This design was run with modified .lib files in place of the original ASAP7 PDK's. Gate delays, capacitances and power were changed (see the excerpt below), so these are not the results of the original ASAP7. The PDK's .lef, .gds and wire RC files are unchanged.

[src/rtl/xbar_slave_responder.sv]
// Crossbar slave endpoint: services a packed master word against a local register file
// after WAIT_CYC wait states. Optional XBAR_SLV_STATS_EN adds read/write completion counters.
module xbar_slave_responder #(
  parameter int DEPTH    = 16,
  parameter int IDX_W    = 4,
  parameter int WAIT_CYC = 2
) (
  input  logic        clk,
  input  logic        reset,
  input  logic [65:0] m_in,
  output logic [32:0] s_out
`ifdef XBAR_SLV_STATS_EN
  ,
  output logic [15:0] rd_cnt,
  output logic [15:0] wr_cnt
`endif
);

  // state  | meaning
  // S_IDLE | no transaction in flight, waiting for req
  // S_WAIT | request accepted, counting wait states
  // S_RESP | ack cycle; write committed / read data presented
  typedef enum logic [1:0] {
    S_IDLE = 2'd0,
    S_WAIT = 2'd1,
    S_RESP = 2'd2
  } state_t;

  localparam logic [3:0] CNT_LAST = 4'((WAIT_CYC > 0) ? WAIT_CYC - 1 : 0);

  state_t state, state_nxt;
  logic [3:0]  cnt, cnt_nxt;
  logic        enter_resp;
  logic        ack;
  logic [31:0] rdata;
  logic [31:0] mem [DEPTH];

  logic             req;
  logic             cmd;
  logic [31:0]      addr;
  logic [31:0]      wdata;
  logic [IDX_W-1:0] idx;

  assign req   = m_in[65];
  assign cmd   = m_in[64];
  assign addr  = m_in[63:32];
  assign wdata = m_in[31:0];
  assign idx   = addr[IDX_W+1:2];

  // Upper address bits (incl. the crossbar select) and byte offset alias by design.
  logic unused_addr_bits;
  assign unused_addr_bits = ^{addr[31:IDX_W+2], addr[1:0]};

  always_comb begin
    state_nxt  = state;
    cnt_nxt    = cnt;
    enter_resp = 1'b0;
    unique case (state)
      S_IDLE: begin
        if (req) begin
          cnt_nxt = '0;
          if (WAIT_CYC == 0) begin
            state_nxt  = S_RESP;
            enter_resp = 1'b1;
          end else begin
            state_nxt = S_WAIT;
          end
        end
      end
      S_WAIT: begin
        if (!req) begin
          state_nxt = S_IDLE;
        end else if (cnt == CNT_LAST) begin
          state_nxt  = S_RESP;
          enter_resp = 1'b1;
        end else begin
          cnt_nxt = cnt + 4'd1;
        end
      end
      S_RESP: begin
        // req here is the still-held current request, not a new one.
        state_nxt = S_IDLE;
      end
      default: begin
        state_nxt = S_IDLE;
      end
    endcase
  end

  always_ff @(posedge clk) begin
    if (reset) begin
      state <= S_IDLE;
      cnt   <= '0;
      ack   <= 1'b0;
      rdata <= '0;
      for (int i = 0; i < DEPTH; i++) begin
        mem[i] <= '0;
      end
    end else begin
      state <= state_nxt;
      cnt   <= cnt_nxt;
      ack   <= enter_resp;
      // rdata stays zero outside a read ack so slave words can be OR-combined.
      rdata <= (enter_resp && !cmd) ? mem[idx] : '0;
      if (enter_resp && cmd) begin
        mem[idx] <= wdata;
      end
    end
  end

  assign s_out = {ack, rdata};

`ifdef XBAR_SLV_STATS_EN
  always_ff @(posedge clk) begin
    if (reset) begin
      rd_cnt <= '0;
      wr_cnt <= '0;
    end else if (enter_resp) begin
      if (cmd && (wr_cnt != 16'hFFFF)) begin
        wr_cnt <= wr_cnt + 16'd1;
      end
      if (!cmd && (rd_cnt != 16'hFFFF)) begin
        rd_cnt <= rd_cnt + 16'd1;
      end
    end
  end
`endif

endmodule

[config.mk]
export PLATFORM = asap7
export DESIGN_NAME = xbar_slave_responder
export DESIGN_NICKNAME = d
export VERILOG_FILES = /design/src/rtl/xbar_slave_responder.sv
export SDC_FILE = /design/constraint.sdc
export NUM_CORES = 1
export LEC_CHECK = 0
export BUFFER_PORTS_ARGS = -buffer_cell BUFx4_ASAP7_75t_R
export CORE_UTILIZATION = 25
export CORNER = TC
export DETAILED_ROUTE_END_ITERATION = 8
export PLACE_DENSITY = 0.52
export SYNTH_ARGS = -nofsm -noshare
export SYNTH_HDL_FRONTEND = slang
export SYNTH_SLANG_ARGS = --single-unit
export TC_NLDM_LIB_FILES = /design/modified/asap7sc7p5t_AO_RVT_TT_nldm_211120.lib /design/modified/asap7sc7p5t_INVBUF_RVT_TT_nldm_220122.lib /design/modified/asap7sc7p5t_OA_RVT_TT_nldm_211120.lib /design/modified/asap7sc7p5t_SIMPLE_RVT_TT_nldm_211120.lib /design/modified/asap7sc7p5t_SEQ_RVT_TT_nldm_220123.lib
[constraint.sdc]
# times in ps, capacitances in fF
create_clock -name clk -period 550 [get_ports clk]
set_clock_uncertainty 20 [all_clocks]
set_input_delay 55 -clock clk [delete_from_list [all_inputs] [get_ports clk]]
set_output_delay 55 -clock clk [all_outputs]
set_load 0.5 [all_outputs]
[asap7_excerpts/config.mk]
# Some lines of asap7/config.mk
# A value set with ?= is a default, which the design's own settings replace.
export DONT_USE_CELLS          = *x1p*_ASAP7* *xp*_ASAP7*
export DONT_USE_CELLS          += SDF* ICG*
export IO_PLACER_H             ?= M4
export IO_PLACER_V             ?= M5
export PLACE_DENSITY ?= 0.60
export MIN_ROUTING_LAYER       ?= M2
export MIN_CLK_ROUTING_LAYER   ?= M4
export MAX_ROUTING_LAYER       ?= M7
[asap7_excerpts/tech.lef]
# Some lines of asap7/lef/asap7_tech_1x_201209.lef
LAYER M2
  TYPE ROUTING ;
  DIRECTION HORIZONTAL ;
  WIDTH 0.018 ;
  PITCH 0.045 0.036 ;
END M2
LAYER M3
  TYPE ROUTING ;
  DIRECTION VERTICAL ;
  PITCH 0.036 ;
  WIDTH 0.018 ;
END M3
LAYER M4
  TYPE ROUTING ;
  DIRECTION HORIZONTAL ;
  PITCH 0.048 ;
  WIDTH 0.024 ;
END M4
LAYER M5
  TYPE ROUTING ;
  DIRECTION VERTICAL ;
  PITCH 0.048 ;
  WIDTH 0.024 ;
END M5
LAYER M6
  TYPE ROUTING ;
  DIRECTION HORIZONTAL ;
  PITCH 0.064 ;
  WIDTH 0.032 ;
END M6
LAYER M7
  TYPE ROUTING ;
  DIRECTION VERTICAL ;
  PITCH 0.064 ;
  WIDTH 0.032 ;
  TYPE ROUTING ;
  DIRECTION VERTICAL ;
END M7
# Some lines of asap7/lef/asap7sc7p5t_28_R_1x_220121a.lef
SITE asap7sc7p5t
  CLASS CORE ;
  SIZE 0.054 BY 0.270 ;
END asap7sc7p5t
[asap7_excerpts/setRC.tcl]
# Some lines of asap7/setRC.tcl
# Resistance in kohm and capacitance in fF, per um of wire. Final timing uses extracted values instead.
set_layer_rc -layer M2 -resistance 4.62311E-02 -capacitance 1.84542E-01
set_layer_rc -layer M3 -resistance 3.63251E-02 -capacitance 1.53955E-01
set_layer_rc -layer M4 -resistance 2.03083E-02 -capacitance 1.89434E-01
set_layer_rc -layer M5 -resistance 1.93005E-02 -capacitance 1.71593E-01
set_layer_rc -layer M6 -resistance 1.18619E-02 -capacitance 1.76146E-01
set_layer_rc -layer M7 -resistance 1.25311E-02 -capacitance 1.47030E-01
set_wire_rc -signal -resistance 3.23151E-02 -capacitance 1.73323E-01
set_wire_rc -clock -resistance 5.13971E-02 -capacitance 1.44549E-01
[asap7_excerpts/modified/cells.lib]
/* modified .lib: these are not the original PDK's values */
/* Excerpt of the modified library that the flow read. Cells: for some kinds of gate, the type with
   the most total area after synthesis of run 1. Some cells of the worst setup path after synthesis
   of run 1 are included. Delay tables are given for some arcs of that path, cut to the rows and
   columns near its slews and loads. Further tables are examples, with their first few index points
   only. All files have the units and conditions of the first. Everything else is left out. */
/* /design/modified/asap7sc7p5t_AO_RVT_TT_nldm_211120.lib (modified) */
library (asap7sc7p5t_AO_RVT_TT_nldm_211120) {
  delay_model : table_lookup;
  capacitive_load_unit (1,ff);
  leakage_power_unit : "1pW";
  time_unit : "1ps";
  voltage_unit : "1V";
  nom_voltage : 0.7;
  lu_table_template (delay_template_7x7_x1) {
    variable_1 : input_net_transition;
    variable_2 : total_output_net_capacitance;
  }
  power_lut_template (power_template_7x7_x1) {
    variable_1 : input_transition_time;
    variable_2 : total_output_net_capacitance;
  }
  cell (AO21x1_ASAP7_75t_R) {
    area : 0.08748;
    leakage_power () {
      value : 150.453;
    }
    pin (Y) {
      direction : output;
      function : "(A1 * A2) + (B)";
      timing () {
        related_pin : "A1";
        timing_sense : positive_unate;
        timing_type : combinational;
        cell_rise (delay_template_7x7_x1) {
          index_1 ("5, 10, 20");
          index_2 ("0.72, 1.44, 2.88");
          values ( \
            "29.9547, 35.8341, 46.5175", \
            "31.9451, 37.8216, 48.4952", \
            "35.6012, 41.484, 52.1793" \
          );
        }
      }
      internal_power () {
        related_pin : "B";
        when : "(!A1 * !A2)";
        rise_power (power_template_7x7_x1) {
          index_1 ("5, 10");
          index_2 ("0.72, 1.44, 2.88");
          values ( \
            "0.117244, 0.121946, 0.125796", \
            "0.112418, 0.116855, 0.120846" \
          );
        }
      }
    }
    pin (A1) {
      direction : input;
      capacitance : 0.522663;
      rise_capacitance : 0.522663;
      fall_capacitance : 0.51463;
    }
    pin (A2) {
      direction : input;
      capacitance : 0.535819;
      rise_capacitance : 0.535819;
      fall_capacitance : 0.535433;
    }
    pin (B) {
      direction : input;
      capacitance : 0.536493;
      rise_capacitance : 0.530639;
      fall_capacitance : 0.536493;
    }
  }
}
/* /design/modified/asap7sc7p5t_INVBUF_RVT_TT_nldm_220122.lib (modified) */
library (asap7sc7p5t_INVBUF_RVT_TT_nldm_211120) {
  lu_table_template (delay_template_7x7_x1) {
    variable_1 : input_net_transition;
    variable_2 : total_output_net_capacitance;
  }
  cell (BUFx2_ASAP7_75t_R) {
    area : 0.0729;
    leakage_power () {
      value : 274.216;
    }
    pin (Y) {
      direction : output;
      function : "A";
    }
    pin (A) {
      direction : input;
      capacitance : 0.523593;
      rise_capacitance : 0.523593;
      fall_capacitance : 0.523545;
    }
  }
  cell (BUFx4f_ASAP7_75t_R) {
    area : 0.11664;
    pin (Y) {
      direction : output;
      function : "A";
      timing () {
        related_pin : "A";
        timing_sense : positive_unate;
        timing_type : combinational;
        cell_fall (delay_template_7x7_x1) {
          index_1 ("10, 20, 40");
          index_2 ("5.76, 11.52, 23.04");
          values ( \
            "37.2395, 45.9579, 62.1425", \
            "43.3211, 52.018, 68.1241", \
            "53.9129, 62.7743, 79.0084" \
          );
        }
      }
    }
    pin (A) {
      direction : input;
      capacitance : 0.984106;
      rise_capacitance : 0.984106;
      fall_capacitance : 0.983675;
    }
  }
  cell (BUFx6f_ASAP7_75t_R) {
    area : 0.1458;
    pin (Y) {
      direction : output;
      function : "A";
      timing () {
        related_pin : "A";
        timing_sense : positive_unate;
        timing_type : combinational;
        cell_fall (delay_template_7x7_x1) {
          index_1 ("20, 40");
          index_2 ("2.88, 5.76, 11.52");
          values ( \
            "35.5049, 39.2098, 45.502", \
            "45.5471, 49.4358, 55.9467" \
          );
        }
      }
    }
    pin (A) {
      direction : input;
      capacitance : 1.17881;
      rise_capacitance : 1.17766;
      fall_capacitance : 1.17881;
    }
  }
  cell (INVx1_ASAP7_75t_R) {
    area : 0.04374;
    leakage_power () {
      value : 57.8094;
    }
    pin (Y) {
      direction : output;
      function : "!A";
      timing () {
        related_pin : "A";
        timing_sense : negative_unate;
        timing_type : combinational;
        cell_fall (delay_template_7x7_x1) {
          index_1 ("40, 80");
          index_2 ("2.88, 5.76");
          values ( \
            "50.1497, 71.5", \
            "67.7211, 96.1707" \
          );
        }
      }
    }
    pin (A) {
      direction : input;
      capacitance : 0.77491;
      rise_capacitance : 0.77491;
      fall_capacitance : 0.774559;
    }
  }
}
/* /design/modified/asap7sc7p5t_OA_RVT_TT_nldm_211120.lib (modified) */
library (asap7sc7p5t_OA_RVT_TT_nldm_211120) {
  lu_table_template (delay_template_7x7_x1) {
    variable_1 : input_net_transition;
    variable_2 : total_output_net_capacitance;
  }
  power_lut_template (power_template_7x7_x1) {
    variable_1 : input_transition_time;
    variable_2 : total_output_net_capacitance;
  }
  cell (OA211x2_ASAP7_75t_R) {
    area : 0.11664;
    leakage_power () {
      value : 231.331;
    }
    pin (Y) {
      direction : output;
      function : "(A1 * B * C) + (A2 * B * C)";
      internal_power () {
        related_pin : "C";
        when : "(!A1 * A2 * B)";
        rise_power (power_template_7x7_x1) {
          index_1 ("5, 10");
          index_2 ("1.44, 2.88");
          values ( \
            "0.145961, 0.150755", \
            "0.144432, 0.149334" \
          );
        }
      }
    }
    pin (A1) {
      direction : input;
      capacitance : 0.53202;
      rise_capacitance : 0.526604;
      fall_capacitance : 0.53202;
    }
    pin (A2) {
      direction : input;
      capacitance : 0.56343;
      rise_capacitance : 0.56315;
      fall_capacitance : 0.56343;
    }
    pin (B) {
      direction : input;
      capacitance : 0.429255;
      rise_capacitance : 0.429255;
      fall_capacitance : 0.422428;
    }
    pin (C) {
      direction : input;
      capacitance : 0.440855;
      rise_capacitance : 0.440855;
      fall_capacitance : 0.431483;
    }
  }
  cell (OA21x2_ASAP7_75t_R) {
    area : 0.10206;
    pin (Y) {
      direction : output;
      function : "(A1 * B) + (A2 * B)";
      timing () {
        related_pin : "A1";
        timing_sense : positive_unate;
        timing_type : combinational;
        cell_rise (delay_template_7x7_x1) {
          index_1 ("20, 40");
          index_2 ("1.44, 2.88");
          values ( \
            "31.7989, 36.2509", \
            "38.6475, 43.1958" \
          );
        }
      }
    }
    pin (A1) {
      direction : input;
      capacitance : 0.604606;
      rise_capacitance : 0.596388;
      fall_capacitance : 0.604606;
    }
    pin (A2) {
      direction : input;
      capacitance : 0.637531;
      rise_capacitance : 0.636477;
      fall_capacitance : 0.637531;
    }
    pin (B) {
      direction : input;
      capacitance : 0.624193;
      rise_capacitance : 0.624193;
      fall_capacitance : 0.615971;
    }
  }
}
/* /design/modified/asap7sc7p5t_SIMPLE_RVT_TT_nldm_211120.lib (modified) */
library (asap7sc7p5t_SIMPLE_RVT_TT_nldm_211120) {
  lu_table_template (delay_template_7x7_x1) {
    variable_1 : input_net_transition;
    variable_2 : total_output_net_capacitance;
  }
  cell (AND3x1_ASAP7_75t_R) {
    area : 0.08748;
    leakage_power () {
      value : 192.452;
    }
    pin (Y) {
      direction : output;
      function : "(A * B * C)";
      timing () {
        related_pin : "A";
        timing_sense : positive_unate;
        timing_type : combinational;
        cell_rise (delay_template_7x7_x1) {
          index_1 ("5, 10");
          index_2 ("0.72, 1.44");
          values ( \
            "26.7219, 31.3364", \
            "28.3028, 32.975" \
          );
        }
      }
    }
    pin (A) {
      direction : input;
      capacitance : 0.524882;
      rise_capacitance : 0.524301;
      fall_capacitance : 0.524882;
    }
    pin (B) {
      direction : input;
      capacitance : 0.492183;
      rise_capacitance : 0.492183;
      fall_capacitance : 0.48158;
    }
    pin (C) {
      direction : input;
      capacitance : 0.491538;
      rise_capacitance : 0.491538;
      fall_capacitance : 0.479957;
    }
  }
  cell (NAND2x1_ASAP7_75t_R) {
    area : 0.08748;
    leakage_power () {
      value : 159.662;
    }
    pin (Y) {
      direction : output;
      function : "(!A) + (!B)";
      timing () {
        related_pin : "A";
        timing_sense : negative_unate;
        timing_type : combinational;
        cell_rise (delay_template_7x7_x1) {
          index_1 ("5, 10");
          index_2 ("0.72, 1.44, 2.88");
          values ( \
            "18.575, 23.8809, 34.2298", \
            "21.6456, 27.1257, 37.44" \
          );
        }
      }
    }
    pin (A) {
      direction : input;
      capacitance : 1.109;
      rise_capacitance : 1.109;
      fall_capacitance : 1.06845;
    }
    pin (B) {
      direction : input;
      capacitance : 1.10917;
      rise_capacitance : 1.1075;
      fall_capacitance : 1.10917;
    }
  }
  cell (NOR2x1_ASAP7_75t_R) {
    area : 0.08748;
    leakage_power () {
      value : 86.1659;
    }
    pin (Y) {
      direction : output;
      function : "(!A * !B)";
    }
    pin (A) {
      direction : input;
      capacitance : 0.931265;
      rise_capacitance : 0.896281;
      fall_capacitance : 0.931265;
    }
    pin (B) {
      direction : input;
      capacitance : 0.945977;
      rise_capacitance : 0.945977;
      fall_capacitance : 0.94368;
    }
  }
  cell (NOR3x2_ASAP7_75t_R) {
    area : 0.2916;
    pin (Y) {
      direction : output;
      function : "(!A * !B * !C)";
      timing () {
        related_pin : "A";
        timing_sense : negative_unate;
        timing_type : combinational;
        cell_rise (delay_template_7x7_x1) {
          index_1 ("20, 40");
          index_2 ("2.88, 5.76");
          values ( \
            "31.772, 42.9332", \
            "39.6017, 53.6704" \
          );
        }
      }
    }
    pin (A) {
      direction : input;
      capacitance : 2.47645;
      rise_capacitance : 2.47645;
      fall_capacitance : 2.46916;
    }
    pin (B) {
      direction : input;
      capacitance : 2.42185;
      rise_capacitance : 2.32706;
      fall_capacitance : 2.42185;
    }
    pin (C) {
      direction : input;
      capacitance : 2.23412;
      rise_capacitance : 2.12895;
      fall_capacitance : 2.23412;
    }
  }
  cell (OR4x1_ASAP7_75t_R) {
    area : 0.10206;
    leakage_power () {
      value : 103.927;
    }
    pin (Y) {
      direction : output;
      function : "(A) + (B) + (C) + (D)";
    }
    pin (A) {
      direction : input;
      capacitance : 0.608098;
      rise_capacitance : 0.608098;
      fall_capacitance : 0.604348;
    }
    pin (B) {
      direction : input;
      capacitance : 0.562892;
      rise_capacitance : 0.551895;
      fall_capacitance : 0.562892;
    }
    pin (C) {
      direction : input;
      capacitance : 0.558733;
      rise_capacitance : 0.54777;
      fall_capacitance : 0.558733;
    }
    pin (D) {
      direction : input;
      capacitance : 0.578577;
      rise_capacitance : 0.565888;
      fall_capacitance : 0.578577;
    }
  }
  cell (OR5x1_ASAP7_75t_R) {
    area : 0.11664;
    pin (Y) {
      direction : output;
      function : "(A) + (B) + (C) + (D) + (E)";
      timing () {
        related_pin : "B";
        timing_sense : positive_unate;
        timing_type : combinational;
        cell_fall (delay_template_7x7_x1) {
          index_1 ("40, 80");
          index_2 ("0.72, 1.44, 2.88");
          values ( \
            "78.9629, 86.3622, 98.3111", \
            "91.7154, 99.4361, 111.837" \
          );
        }
      }
    }
    pin (A) {
      direction : input;
      capacitance : 0.526994;
      rise_capacitance : 0.526994;
      fall_capacitance : 0.525603;
    }
    pin (B) {
      direction : input;
      capacitance : 0.47906;
      rise_capacitance : 0.467319;
      fall_capacitance : 0.47906;
    }
    pin (C) {
      direction : input;
      capacitance : 0.477366;
      rise_capacitance : 0.465288;
      fall_capacitance : 0.477366;
    }
    pin (D) {
      direction : input;
      capacitance : 0.478009;
      rise_capacitance : 0.466182;
      fall_capacitance : 0.478009;
    }
    pin (E) {
      direction : input;
      capacitance : 0.516063;
      rise_capacitance : 0.503379;
      fall_capacitance : 0.516063;
    }
  }
}
/* /design/modified/asap7sc7p5t_SEQ_RVT_TT_nldm_220123.lib (modified) */
library (asap7sc7p5t_SEQ_RVT_TT_nldm_220123) {
  lu_table_template (delay_template_7x7) {
    variable_1 : input_net_transition;
    variable_2 : total_output_net_capacitance;
  }
  power_lut_template (passive_power_template_7x1) {
    variable_1 : input_transition_time;
  }
  cell (DFFHQNx1_ASAP7_75t_R) {
    area : 0.2916;
    leakage_power () {
      value : 473.258;
    }
    pin (QN) {
      direction : output;
      function : "IQN";
      timing () {
        related_pin : "CLK";
        timing_sense : non_unate;
        timing_type : rising_edge;
        cell_rise (delay_template_7x7) {
          index_1 ("5, 10");
          index_2 ("2.88, 5.76");
          values ( \
            "94.9149, 116.074", \
            "97.6702, 118.826" \
          );
        }
      }
    }
    pin (CLK) {
      direction : input;
      capacitance : 0.541199;
      rise_capacitance : 0.540892;
      fall_capacitance : 0.541199;
      internal_power () {
        when : "(!D * !QN)";
        fall_power (passive_power_template_7x1) {
          index_1 ("5, 10");
          values ( \
            "0.568099, 0.564701" \
          );
        }
      }
    }
    pin (D) {
      direction : input;
      capacitance : 0.637057;
      rise_capacitance : 0.637057;
      fall_capacitance : 0.633505;
    }
    ff (IQN,IQNN) {
      clocked_on : "CLK";
      next_state : "!D";
    }
  }
}
# results with the modified .lib
After elaboration in Yosys (flattened, before gate mapping)

Memories as Yosys holds them, arrays and structs flattened. A register that Yosys moved wholly into a read port is not among the register bits.
Cells that the tools add are included.

Add/subtract/negate cells: 1
Eq/ne operators: 6
Multiplexer cells: 19
Bitwise logic cells: 1
Reduce and logical (&&, ||, !) cells: 9

Operators by type and width:

| kind                | number |
|---|---|
| $mux 32             | 1 |
| $reduce_or 32->1    | 1 |
| $mux 4              | 4 |
| $mux 1              | 9 |
| $pmux 4 s2          | 1 |
| $mux 2              | 3 |
| $ne 2x2->1 const B  | 3 |
| $add 4x1->4 const B | 1 |
| $eq 4x1->1 const B  | 1 |
| $pmux 2 s2          | 1 |
| $reduce_and 4->1    | 1 |
| $ne 3x3->1 const B  | 1 |
| $eq 2x1->1 const B  | 1 |
| $logic_and 1x1->1   | 2 |
| $logic_not 2->1     | 1 |
| $reduce_and 2->1    | 1 |
| $reduce_bool 2->1   | 1 |
| $reduce_or 2->1     | 1 |
| $logic_not 1->1     | 1 |
| $not 1->1           | 1 |

Bits in registers: 7
Memory bits (writable): 512
Input port bits: 68
Output and inout bits: 33
Logic and storage cells: 40
Memories kept: 1

Memory list:

| name | words | bits a word | read ports | clocked after Yosys merged registers in | wr ports | RTL line | source |
|---|---|---|---|---|---|---|---|
| mem  | 16    | 32          | 1          | 1                                       | 16       | 36       | `logic [31:0] mem [DEPTH];` |

Depth between registers and ports, before layout

Gate-level depths: netlist of run 1.

Depth in word-level cells: 10
Mapped depth: 9
Mapped depth without buffers: 5

Worst setup path after synthesis of run 1

Ideal clock, no wire load.

Path kind: register to register
Start point: reg cnt[1]
End point: mem mem[1][0]
Setup time: 32.3 ps
Arrival: 494.6 ps
Data required time: 497.7 ps
Slack: 3.1 ps
Stages on the path, launching flop included: 8
Buffers on the path: 3
Period minus slack after synthesis: 546.9 ps
Path through: DFFHQNx1 -> INVx1 -> OR5x1 -> BUFx6f -> BUFx4f -> NOR3x2 -> BUFx3 -> OA21x2

RTL lines:

| element                | RTL line | source |
|---|---|---|
| from (decl)            | 32       | `logic [3:0] cnt, cnt_nxt;` |
| from (signal assigned) | 101      | `cnt <= cnt_nxt;` |
| to (decl)              | 36       |  |

Cells and area after synthesis of run 1, for the excerpt's cell types

Cells by type:

| library cell                  | number | total area (sq um) |
|---|---|---|
| DFFHQNx1                      | 551    | 160.672 |
| OA211x2                       | 608    | 70.917 |
| AO21x1                        | 267    | 23.357 |
| NAND2x1                       | 261    | 22.832 |
| BUFx2                         | 302    | 22.016 |
| INVx1                         | 491    | 21.476 |
| NOR2x1                        | 172    | 15.047 |
| OA21x2                        | 132    | 13.472 |
| OR4x1                         | 132    | 13.472 |
| AND3x1                        | 36     | 3.149 |
| BUFx6f                        | 15     | 2.187 |
| BUFx4f                        | 18     | 2.100 |
| OR5x1                         | 8      | 0.933 |
| NOR3x2                        | 3      | 0.875 |
| types not in the excerpt (17) | 346    | 35.488 |
| total                         | 3342   | 407.992 |

Cell delays on the worst setup path before layout of run 1

Ideal clock, no wire load.

Path kind: register to register
Clock arrival at the launching flip-flop: 0.0 ps

Arcs:

| library cell | pins      | edge in and out | slew at the input (ps) | load capacitance (fF) | arc delay (ps) | arrival at the output (ps) |
|---|---|---|---|---|---|---|
| DFFHQNx1     | CLK to QN | rise to rise    | 0.0                    | 4.25                  | 102.2          | 102.2 |
| INVx1        | A to Y    | rise to fall    | 76.9                   | 2.96                  | 67.1           | 169.3 |
| OR5x1        | B to Y    | fall to fall    | 75.7                   | 1.18                  | 95.2           | 264.5 |
| BUFx6f       | A to Y    | fall to fall    | 34.2                   | 9.01                  | 50.1           | 314.6 |
| BUFx4f       | A to Y    | fall to fall    | 26.0                   | 7.54                  | 49.2           | 363.8 |
| NOR3x2       | A to Y    | fall to rise    | 29.3                   | 3.04                  | 36.1           | 400.0 |
| BUFx3        | A to Y    | rise to rise    | 55.7                   | 5.96                  | 59.2           | 459.2 |
| OA21x2       | A1 to Y   | rise to rise    | 37.9                   | 0.64                  | 35.4           | 494.6 |

Arrival: 494.6 ps
Data required time: 497.7 ps
Slack: 3.1 ps

# results with the modified .lib
==> results of run 1 <==
## placed cells by master (no fill, tap or decap), types with 6 or more instances in the layout
cell and n:
AO21x1 267, BUFx4 76, BUFx16f 30, AO33x2 32, BUFx12f 32, AO21x2 120
INVx2 7, BUFx2 101, BUFx6f 114, OR3x1 130, AND3x1 36, OA21x2 132
OA211x2 608, NOR2x1 164, INVx1 488, OR4x1 130, NOR2x2 8, BUFx3 106
DFFHQNx1 551, NAND2x1 260, BUFx4f 13, INVx4 6
## power by group through the flow
stage          Sequential (W)  Clock, W  Combinational [W]
2_1_floorplan         0.00122         0           0.000146
3_5_place_dp          0.00122         0           0.000193
3_3_place_gp          0.00122         0           0.000193
4_1_cts               0.00117  0.000978           0.000207
5_1_grt               0.00117   0.00101           0.000220
6_report              0.00117  0.000971           0.000211
## layer usage
layer | GRT usage | up-vias | wire (µm)
M7 | 0 | - | 0
M6 | 0 | 0 | 0
M5 | 0.00801 | 0 | 161
M4 | 0.0174 | 141 | 1150
M3 | 0.163 | 1906 | 6360
M2 | 0.202 | 18700 | 5390
M1 | - | 11700 | -
## through the flow
step | hold slack (ps) | util
after floorplan | 54.0 | -
after global placement | 110 | 0.258
after detailed placement | 110 | 0.258
after CTS | -61.8 | 0.273
after global routing | 1.04 | 0.279
final | 10.4 | 0.279
## state kept, by name (all words and copies together) (netlist names)
signal and flops:
mem 512, rdata 32, cnt 4, state 2, ack 1
## logic make-up after synthesis
group / count (synthesis) / share of synthesized area
and+or+nand+nor: 757 / 0.171
DFF: 551 / 0.394
AOI/OAI and AO/OA: 1161 / 0.306
buffers and inverters: 873 / 0.129
## what timing repair did
item | in CTS | in global routing
hold endpoints to repair | 517 | 17
resized for setup | 57 | 131
setup endpoints to repair | 379 | 394
hold buffers | 96 | 4
setup buffers | 6 | 22
pin swaps | 46 | 52
gates cloned | 8 | 26
## final timing paths
| check | start | end | cells past startpoint |
|---|---|---|---|
| max | cnt[3]$_SDFFE_PP0P_ | mem[6][10]$_SDFFCE_PN0P_ | 7 |
| min | m_in[15] | mem[2][15]$_SDFFCE_PN0P_ | 5 |
| max reg2reg | cnt[3]$_SDFFE_PP0P_ | mem[6][10]$_SDFFCE_PN0P_ | 7 |
| min reg2reg | mem[0][0]$_SDFFCE_PN0P_ | mem[0][0]$_SDFFCE_PN0P_ | 2 |
## area by class of cell
type / count / area, µm²
flip-flops and latches: 551 / 161
well taps: 373 / 10.9
clock inverters: 13 / 1.21
inverters: 494 / 21.9
repair buffers: 439 / 51.6
fillers: 7356 / 1170
multi-input cells: 1918 / 195
clock buffers: 46 / 11.8
## worst max-delay path, delay by kind of cell, from the launching register on
kind | cells | cell delay, ps
simple gates | 2 | 141
buf+inv | 3 | 170
flops | 1 | 97
compound gates | 2 | 106
==> impl_metrics.env, run 1 <==
export IMPL_required_ps=688
export IMPL_drv_cap=0
export IMPL_leakagePower_nw=832
export IMPL_max_freq_ghz=1.72
export IMPL_critPathCaptureType="register"
export IMPL_vias_per_cell=8.47
export IMPL_cp_start_kind="register"
export IMPL_placementRows=149
export IMPL_grt_usage=0.0805
export IMPL_synth_nets=3410
export IMPL_h_tree_depth=2
export IMPL_grt_pass1_wl_um=17800
export IMPL_cts_buffers=34
export IMPL_p_int_w=0.00173
export IMPL_postRouteAntennaNets=0
export IMPL_place_inst=3616
export IMPL_grt_max_degree=121
export IMPL_yosysWarnings=1
export IMPL_start_util=0.251
export IMPL_clkSinkCount=551
export IMPL_critPathArrivalTime_ps=718
export IMPL_path_max_fanout=50
export IMPL_synth_seq_cells=551
export IMPL_via_count=32500
export IMPL_tightest_slew_ps=233
export IMPL_overflow=0
export IMPL_slowest_delay_ps=97
export IMPL_pwr_share_seq=0.496
export IMPL_p_clk_frac=0.414
export IMPL_failed_checks="negative setup slack"
export IMPL_yosys_area_top_type="DFFHQNx1"
export IMPL_dpl_instance_area_um2=419
export IMPL_final_setup_viol_count=244
export IMPL_tns_ps=-2832
export IMPL_slew_viol_final=0
export IMPL_ys_seq_area_frac=0.394
export IMPL_power_switching_w=0.000616
export IMPL_drt_initial_drc_count=885
export IMPL_r2r_slack_ps=-30
export IMPL_drive_gt1_frac=0.411
export IMPL_die_w_um=42.4
export IMPL_place_ws_ps=-36.4
export IMPL_gp_congestion=0.566
export IMPL_peakVddDrop_uv=2300
export IMPL_avgSynthCellArea_um2=0.122
export IMPL_synth_distinct_cells=31
export IMPL_yosysMostFrequentCell="OA211x2"
export IMPL_io_buffers=72
export IMPL_netlist_area_um2=408
export IMPL_netlist_area_leader_share=0.394
export IMPL_dieArea_um2=1800
export IMPL_setup_slack_ps=-30.0
export IMPL_root_buffer="BUFx8"
export IMPL_grt_pass1_vias=27100
export IMPL_combPwrFrac=0.090
export IMPL_rsz0062_at_grt="yes"
export IMPL_die_h_um=42.4
export IMPL_crit_chain="NAND2x1 > BUFx3 > OR5x1 > BUFx6f > BUFx10 > OA211x2 > AO21x1"
export IMPL_finalNonFillerCells=3834
export IMPL_min_path_type="primary input to register"
export IMPL_place_hpwl_um=7490
export IMPL_cts_tree="built"
export IMPL_drc=0
export IMPL_finalHoldViolations=0
export IMPL_drtPass1Iterations=4
export IMPL_synth_flop_cell="DFFHQNx1"
export IMPL_synth_common_cells="OA211x2, DFFHQNx1, INVx1"
export IMPL_slew_headroom=0.273
export IMPL_switching_share=0.262
export IMPL_yosys_top_cells_area="DFFHQNx1, OA211x2, AO21x1, NAND2x1, BUFx2"
export IMPL_synthCells=3342
export IMPL_total_power_w=0.00235
export IMPL_path_class="register to register"
export IMPL_clockBufferDepth=3
export IMPL_area_growth_pct=11.1
export IMPL_async_reset_ff_frac=0
export IMPL_ioPinCount=101
export IMPL_insertion_delay_ps=172
export IMPL_fin_area_um2=453
export IMPL_p_per_area_nw_per_um2=5180
export IMPL_cp_slowest_cell="DFFHQNx1"
export IMPL_core_region_area_um2=1620
export IMPL_clk_pin_slew_ps=29
export IMPL_finalCritPeriodShare=1.05
export IMPL_status="finished with violations"
export IMPL_drt_total_wl_um=13100
export IMPL_antenna_cells=0
export IMPL_wl_per_cell_um=3.40
export IMPL_final_nets=3506
export IMPL_fin_crit_ps=580
Note: power is estimated with default switching activity, not from simulation.
==> run 2, diff against run 1 <==
--- a/config.mk
+++ b/config.mk
@@ -9,7 +9,7 @@
 export CORE_UTILIZATION = 25
 export CORNER = TC
 export DETAILED_ROUTE_END_ITERATION = 8
-export PLACE_DENSITY = 0.52
+export PLACE_DENSITY = 0.5
 export SYNTH_ARGS = -nofsm -noshare
 export SYNTH_HDL_FRONTEND = slang
 export SYNTH_SLANG_ARGS = --single-unit
==> constraint.sdc (replaced) <==
# times in ps, capacitances in fF
create_clock -name clk -period 730 [get_ports clk]
set_clock_uncertainty 20 [all_clocks]
set_input_delay 73 -clock clk [delete_from_list [all_inputs] [get_ports clk]]
set_output_delay 73 -clock clk [all_outputs]
set_load 0.5 [all_outputs]
# results with the modified .lib
==> run 2 against run 1 <==
The flow now finishes without violations. Largest cell class unchanged. Sequential power is 25% lower. Fmax decreased by 14%. Routed wire length shrank 6.7%. Hold slack improved by 1.4 ps. Critical path depth unchanged. Non-clock buffer count shrank 185. Global-route usage down 0.23 points.
==> impl_metrics.env, run 2 (same netlist as run 1, synthesis figures left out) <==
export IMPL_grt_max_degree=100
export IMPL_fin_crit_ps=677
export IMPL_area_growth_pct=4.51
export IMPL_vias_per_cell=8.47
export IMPL_finalCritPeriodShare=0.928
export IMPL_min_path_cells=3
export IMPL_grt_pass1_wl_um=17300
export IMPL_clockBufferDepth=3
export IMPL_required_ps=865
export IMPL_via_count=30900
export IMPL_drv_cap=0
export IMPL_path_max_fanout=38
export IMPL_tns_ps=0
export IMPL_gp_congestion=0.545
export IMPL_finalHoldViolations=0
export IMPL_cts_tree="built"
export IMPL_path_class="register to register"
export IMPL_insertion_delay_ps=170
export IMPL_clk_pin_slew_ps=28
export IMPL_grt_usage=0.0782
export IMPL_mostFrequentLayoutCell="OA211x2"
export IMPL_cts_repair_resize_count=0
export IMPL_antenna_cells=0
export IMPL_regMostFlops="mem"
export IMPL_reg2regPathDepth=7
export IMPL_clkSinkCount=551
export IMPL_reg_top3="mem: 512 flops, rdata: 32 flops, cnt: 4 flops"
export IMPL_postCtsHoldBufs=88
export IMPL_dieArea_um2=1800
export IMPL_r2r_slack_ps=53
export IMPL_leakagePower_nw=703
export IMPL_min_path_type="primary input to register"
export IMPL_min_to="mem[4][26]$_SDFFCE_PN0P_"
export IMPL_die_h_um=42.4
export IMPL_wl_per_cell_um=3.34
export IMPL_place_hpwl_um=6550
export IMPL_die_w_um=42.4
export IMPL_final_cell_mix="OA211x2, DFFHQNx1, INVx1, AO21x1, NAND2x1"
export IMPL_slew_headroom=0.0944
export IMPL_p_per_area_nw_per_um2=4150
export IMPL_postRouteAntennaNets=0
export IMPL_timing_rr_end="mem[8][4]$_SDFFCE_PN0P_"
export IMPL_fillCellCount=7384
export IMPL_core_region_area_um2=1620
export IMPL_drt_initial_drc_count=756
export IMPL_final_nets=3322
export IMPL_slew_viol_final=0
export IMPL_drt_total_wl_um=12200
export IMPL_h_tree_depth=2
export IMPL_m3_length_um=5770
export IMPL_wl_m2_um=5240
export IMPL_cts_setup_buffers=0
export IMPL_reg2reg_from="cnt[2]$_SDFFE_PP0P_"
export IMPL_min_delay_start="m_in[26]"
export IMPL_status="complete, no violations"
export IMPL_cp_start_kind="register"
export IMPL_final_setup_viol_count=0
export IMPL_grt_pass1_vias=26500
export IMPL_placementRows=149
export IMPL_peakVddDrop_uv=1840
export IMPL_drtPass1Iterations=5
export IMPL_drive_gt1_frac=0.374
export IMPL_dpl_instance_area_um2=407
export IMPL_ioPinCount=101
export IMPL_io_buffers=72
export IMPL_root_buffer="BUFx8"
export IMPL_tightest_slew_ps=290
export IMPL_start_util=0.251
export IMPL_max_freq_ghz=1.48
export IMPL_drc=0
export IMPL_critPathCaptureType="register"
export IMPL_critPathArrivalTime_ps=812
export IMPL_largest_reg_flops=512
export IMPL_overflow=0
export IMPL_rsz0062_at_grt="no"
export IMPL_cts_buffers=35
export IMPL_final_util=0.263
export IMPL_fin_area_um2=426
export IMPL_m4_wirelength_um=1000
## run 2: cell count changes in the layout (fill, tap and decap cells not counted), sizes merged
cell	previous run	this run
BUF	485	306
INV	506	500
## run 2: final cells by class
cell class	instances	area, µm²	share of cell area
multi-input cells	1918	195	0.456
flip-flops and latches	551	161	0.377
repair buffers	254	25.0	0.0587
inverters	494	21.9	0.0513
clock buffers	52	12.6	0.0296
well taps	373	10.9	0.0255
clock inverters	7	0.744	0.00174
## run 2: per-stage QoR
step | power [W] | hold WS (ps) | worst slack [ps] | std cells
2_1_floorplan | 0.00103 | 72.0 | 183 | 3342
3_3_place_gp | 0.00106 | 110 | 41.1 | 3501
3_5_place_dp | 0.00106 | 109 | 43.2 | 3501
4_1_cts | 0.00178 | 0.606 | 74.9 | 3648
5_1_grt | 0.00181 | 3.79 | 44.9 | 3649
6_report | 0.00177 | 11.8 | 52.8 | 3649
## run 2: worst max-delay path by stage
stage                        start                       end  slack, ps  cells after the start
2_1_floorplan  cnt[1]$_SDFFE_PP0P_   mem[1][0]$_SDFFCE_PN0P_        183                      7
3_3_place_gp                 reset  mem[8][22]$_SDFFCE_PN0P_         41                      6
3_5_place_dp                 reset  mem[8][24]$_SDFFCE_PN0P_         43                      6
4_1_cts        cnt[2]$_SDFFE_PP0P_   mem[8][4]$_SDFFCE_PN0P_         75                      7
5_1_grt        cnt[2]$_SDFFE_PP0P_   mem[8][6]$_SDFFCE_PN0P_         45                      7
6_report       cnt[2]$_SDFFE_PP0P_   mem[8][4]$_SDFFCE_PN0P_         53                      7
## run 2: report_power, final
group	switching, W	total, W	internal, W
Clock	0.000358	0.000740	0.000382
Sequential	0.000000371	0.000878	0.000878
Combinational	0.0000936	0.000149	0.0000548
Total	0.000452	0.00177	0.00131
## run 2: worst max-delay path: stages, from the launching register on
cell and delay (ps):
DFFHQNx1 114, NAND2x1 37, BUFx3 52, OR5x1 99
BUFx6f 67, BUFx3 104, OA211x2 84, AO21x2 50
## run 2: layer usage
metal | vias up | share of wire | GRT usage
M1 | 11300 | - | -
M2 | 17800 | 0.43 | 0.196
M3 | 1624 | 0.47 | 0.157
M4 | 118 | 0.082 | 0.0173
M5 | 0 | 0.013 | 0.00900
M6 | 0 | 0 | 0
M7 | - | 0 | 0
==> run 3, diff against run 2 <==
--- a/config.mk
+++ b/config.mk
@@ -5,10 +5,10 @@
 export SDC_FILE = /design/constraint.sdc
 export NUM_CORES = 1
 export LEC_CHECK = 0
-export BUFFER_PORTS_ARGS = -buffer_cell BUFx4_ASAP7_75t_R
 export CORE_UTILIZATION = 25
 export CORNER = TC
 export DETAILED_ROUTE_END_ITERATION = 8
+export DONT_BUFFER_PORTS = 1
 export PLACE_DENSITY = 0.5
 export SYNTH_ARGS = -nofsm -noshare
 export SYNTH_HDL_FRONTEND = slang
# results with the modified .lib
==> run 3 against run 2 <==
Hold slack lost 4.1 ps. Design area shrank 0.58%. Utilization shrank 0.15 points. Sequential share of layout area grew 0.22 points. Total power shrank 0.33%. Combinational power shrank 7%. Non-clock buffer count shrank 24. Clock power grew 0.8%. Critical path depth shrank 1. Critical endpoint is now mem[0][22]$_SDFFCE_PN0P_. Largest cell class unchanged. Largest power group unchanged. Highest routed layer unchanged.
==> impl_metrics.env, run 3 (same netlist as run 1, synthesis figures left out) <==
export IMPL_drt_total_wl_um=12000
export IMPL_critical_path_top_delay_family="simple AND/OR/NAND/NOR gates"
export IMPL_leakagePower_nw=696
export IMPL_finalCritPeriodShare=0.968
export IMPL_min_path_type="primary input to register"
export IMPL_combPwrFrac=0.078
export IMPL_h_tree_depth=2
export IMPL_crit_chain="NAND2x1 > OR5x1 > BUFx6f > BUFx12f > OR4x1 > OA21x2"
export IMPL_critical_path_startpoint="cnt[2]$_SDFFE_PP0P_"
export IMPL_overflow=0
export IMPL_via_count=30900
export IMPL_switching_share=0.253
export IMPL_largest_reg_flops=512
export IMPL_p_int_w=0.00132
export IMPL_antenna_cells=0
export IMPL_grt_pass1_vias=26000
export IMPL_mostFrequentLayoutCell="OA211x2"
export IMPL_insertion_delay_ps=171
export IMPL_core_region_area_um2=1620
export IMPL_dieArea_um2=1800
export IMPL_m3_length_um=5820
export IMPL_grt_max_degree=165
export IMPL_finalHoldViolations=0
export IMPL_critPathArrivalTime_ps=841
export IMPL_grt_usage=0.0773
export IMPL_cts_buffers=34
export IMPL_clk_pin_slew_ps=35
export IMPL_power_switching_w=0.000446
export IMPL_drive_gt1_frac=0.369
export IMPL_grt_pass1_wl_um=17100
export IMPL_p_clk_frac=0.423
export IMPL_rsz0062_at_grt="no"
export IMPL_slowest_delay_ps=125
export IMPL_ioPinCount=101
export IMPL_drt_initial_drc_count=751
export IMPL_crit_buf_inv=2
export IMPL_setup_slack_ps=23.4
export IMPL_drtPass1Iterations=6
export IMPL_path_max_fanout=83
export IMPL_path_class="register to register"
export IMPL_reg2reg_from="cnt[2]$_SDFFE_PP0P_"
export IMPL_slew_headroom=0.0451
export IMPL_vias_per_cell=8.52
export IMPL_regMostFlops="mem"
export IMPL_critPathCaptureType="register"
export IMPL_pwr_share_seq=0.499
export IMPL_io_buffers=0
export IMPL_die_w_um=42.4
export IMPL_cp_slowest_cell="OR5x1"
export IMPL_holdWs_ps=7.75
export IMPL_clockBufferDepth=3
export IMPL_area_growth_pct=3.90
export IMPL_peakVddDrop_uv=2780
export IMPL_drc=0
export IMPL_gp_congestion=0.545
export IMPL_cp_start_kind="register"
export IMPL_postRouteAntennaNets=0
export IMPL_reg_top3="mem: 512 flops, rdata: 32 flops, cnt: 4 flops"
export IMPL_p_per_area_nw_per_um2=4160
export IMPL_wl_per_cell_um=3.32
export IMPL_clkSinkCount=551
export IMPL_min_delay_start="m_in[9]"
export IMPL_cts_setup_buffers=0
export IMPL_place_hpwl_um=6500
export IMPL_root_buffer="BUFx8"
export IMPL_slew_viol_final=0
export IMPL_wl_m2_um=5100
export IMPL_dpl_instance_area_um2=398
export IMPL_final_cell_mix="OA211x2, DFFHQNx1, INVx1, AO21x1, NAND2x1"
export IMPL_max_freq_ghz=1.42
export IMPL_final_nets=3297
export IMPL_required_ps=865
export IMPL_drv_cap=0
export IMPL_status="complete, no violations"
export IMPL_tns_ps=0
export IMPL_start_util=0.251
export IMPL_final_setup_viol_count=0
export IMPL_placementRows=149
export IMPL_fin_crit_ps=707
export IMPL_fin_area_um2=424
export IMPL_tightest_slew_ps=306
export IMPL_place_ws_ps=8.55
export IMPL_die_h_um=42.4
export IMPL_m4_wirelength_um=965
export IMPL_cts_tree="built"
run 3: changes by cell type in the layout (fill, tap and decap cells not counted), sizes merged:
cell / delta
BUF: -27
CKINVDC: -1
INV: +4
run 3: path summary, 6_finish.rpt:
kind                                    to  slack, ps  cells past startpoint
setup / recovery  mem[0][22]$_SDFFCE_PN0P_         23                      6
hold / removal     mem[4][9]$_SDFFCE_PN0P_          8                      3
setup reg to reg  mem[0][22]$_SDFFCE_PN0P_         23                      6
hold reg to reg    mem[0][4]$_SDFFCE_PN0P_        109                      2
run 3: routing by layer:
| layer | vias to the layer above | GRT usage | share of wire |
|---|---|---|---|
| M2 | 17900 | 0.192 | 0.42 |
| M7 | - | 0 | 0 |
| M3 | 1578 | 0.158 | 0.48 |
| M1 | 11300 | - | - |
| M5 | 0 | 0.00854 | 0.012 |
| M4 | 114 | 0.0159 | 0.080 |
| M6 | 0 | 0 | 0 |
run 3: worst register-to-register path, stage delays in order, from the launching register on:
cell and delay (ps):
DFFHQNx1 115, NAND2x1 59, OR5x1 126, BUFx6f 100
BUFx12f 151, OR4x1 95, OA21x2 28
run 3: timing repair:
item,4_1_cts,5_1_grt
hold buffers,140,2
setup endpoints to repair,0,14
hold endpoints to repair,550,5
run 3: power by group through the flow:
stage          Combinational [W]  Clock (W)  Sequential [W]
6_report                0.000138   0.000746        0.000878
3_3_place_gp           0.0000987          0        0.000918
3_5_place_dp           0.0000978          0        0.000918
5_1_grt                 0.000143   0.000778        0.000878
2_1_floorplan           0.000110          0        0.000918
4_1_cts                 0.000132   0.000753        0.000879
run 3: final cells by class:
| cell class | instances | area [µm²] |
|---|---|---|
| multi-input cells | 1918 | 195 |
| fillers | 7196 | 1200 |
| clock inverters | 10 | 0.714 |
| clock buffers | 49 | 12.6 |
| inverters | 494 | 21.8 |
| flip-flops and latches | 551 | 161 |
| repair buffers | 230 | 22.6 |
| well taps | 373 | 10.9 |
run 3: stage by stage:
stage          instances   util  total power (W)
6_report            3625  0.261          0.00176
5_1_grt             3625  0.261          0.00180
4_1_cts             3619  0.260          0.00176
3_5_place_dp        3420  0.245          0.00102
3_3_place_gp        3419  0.245          0.00102
2_1_floorplan       3342      -          0.00103
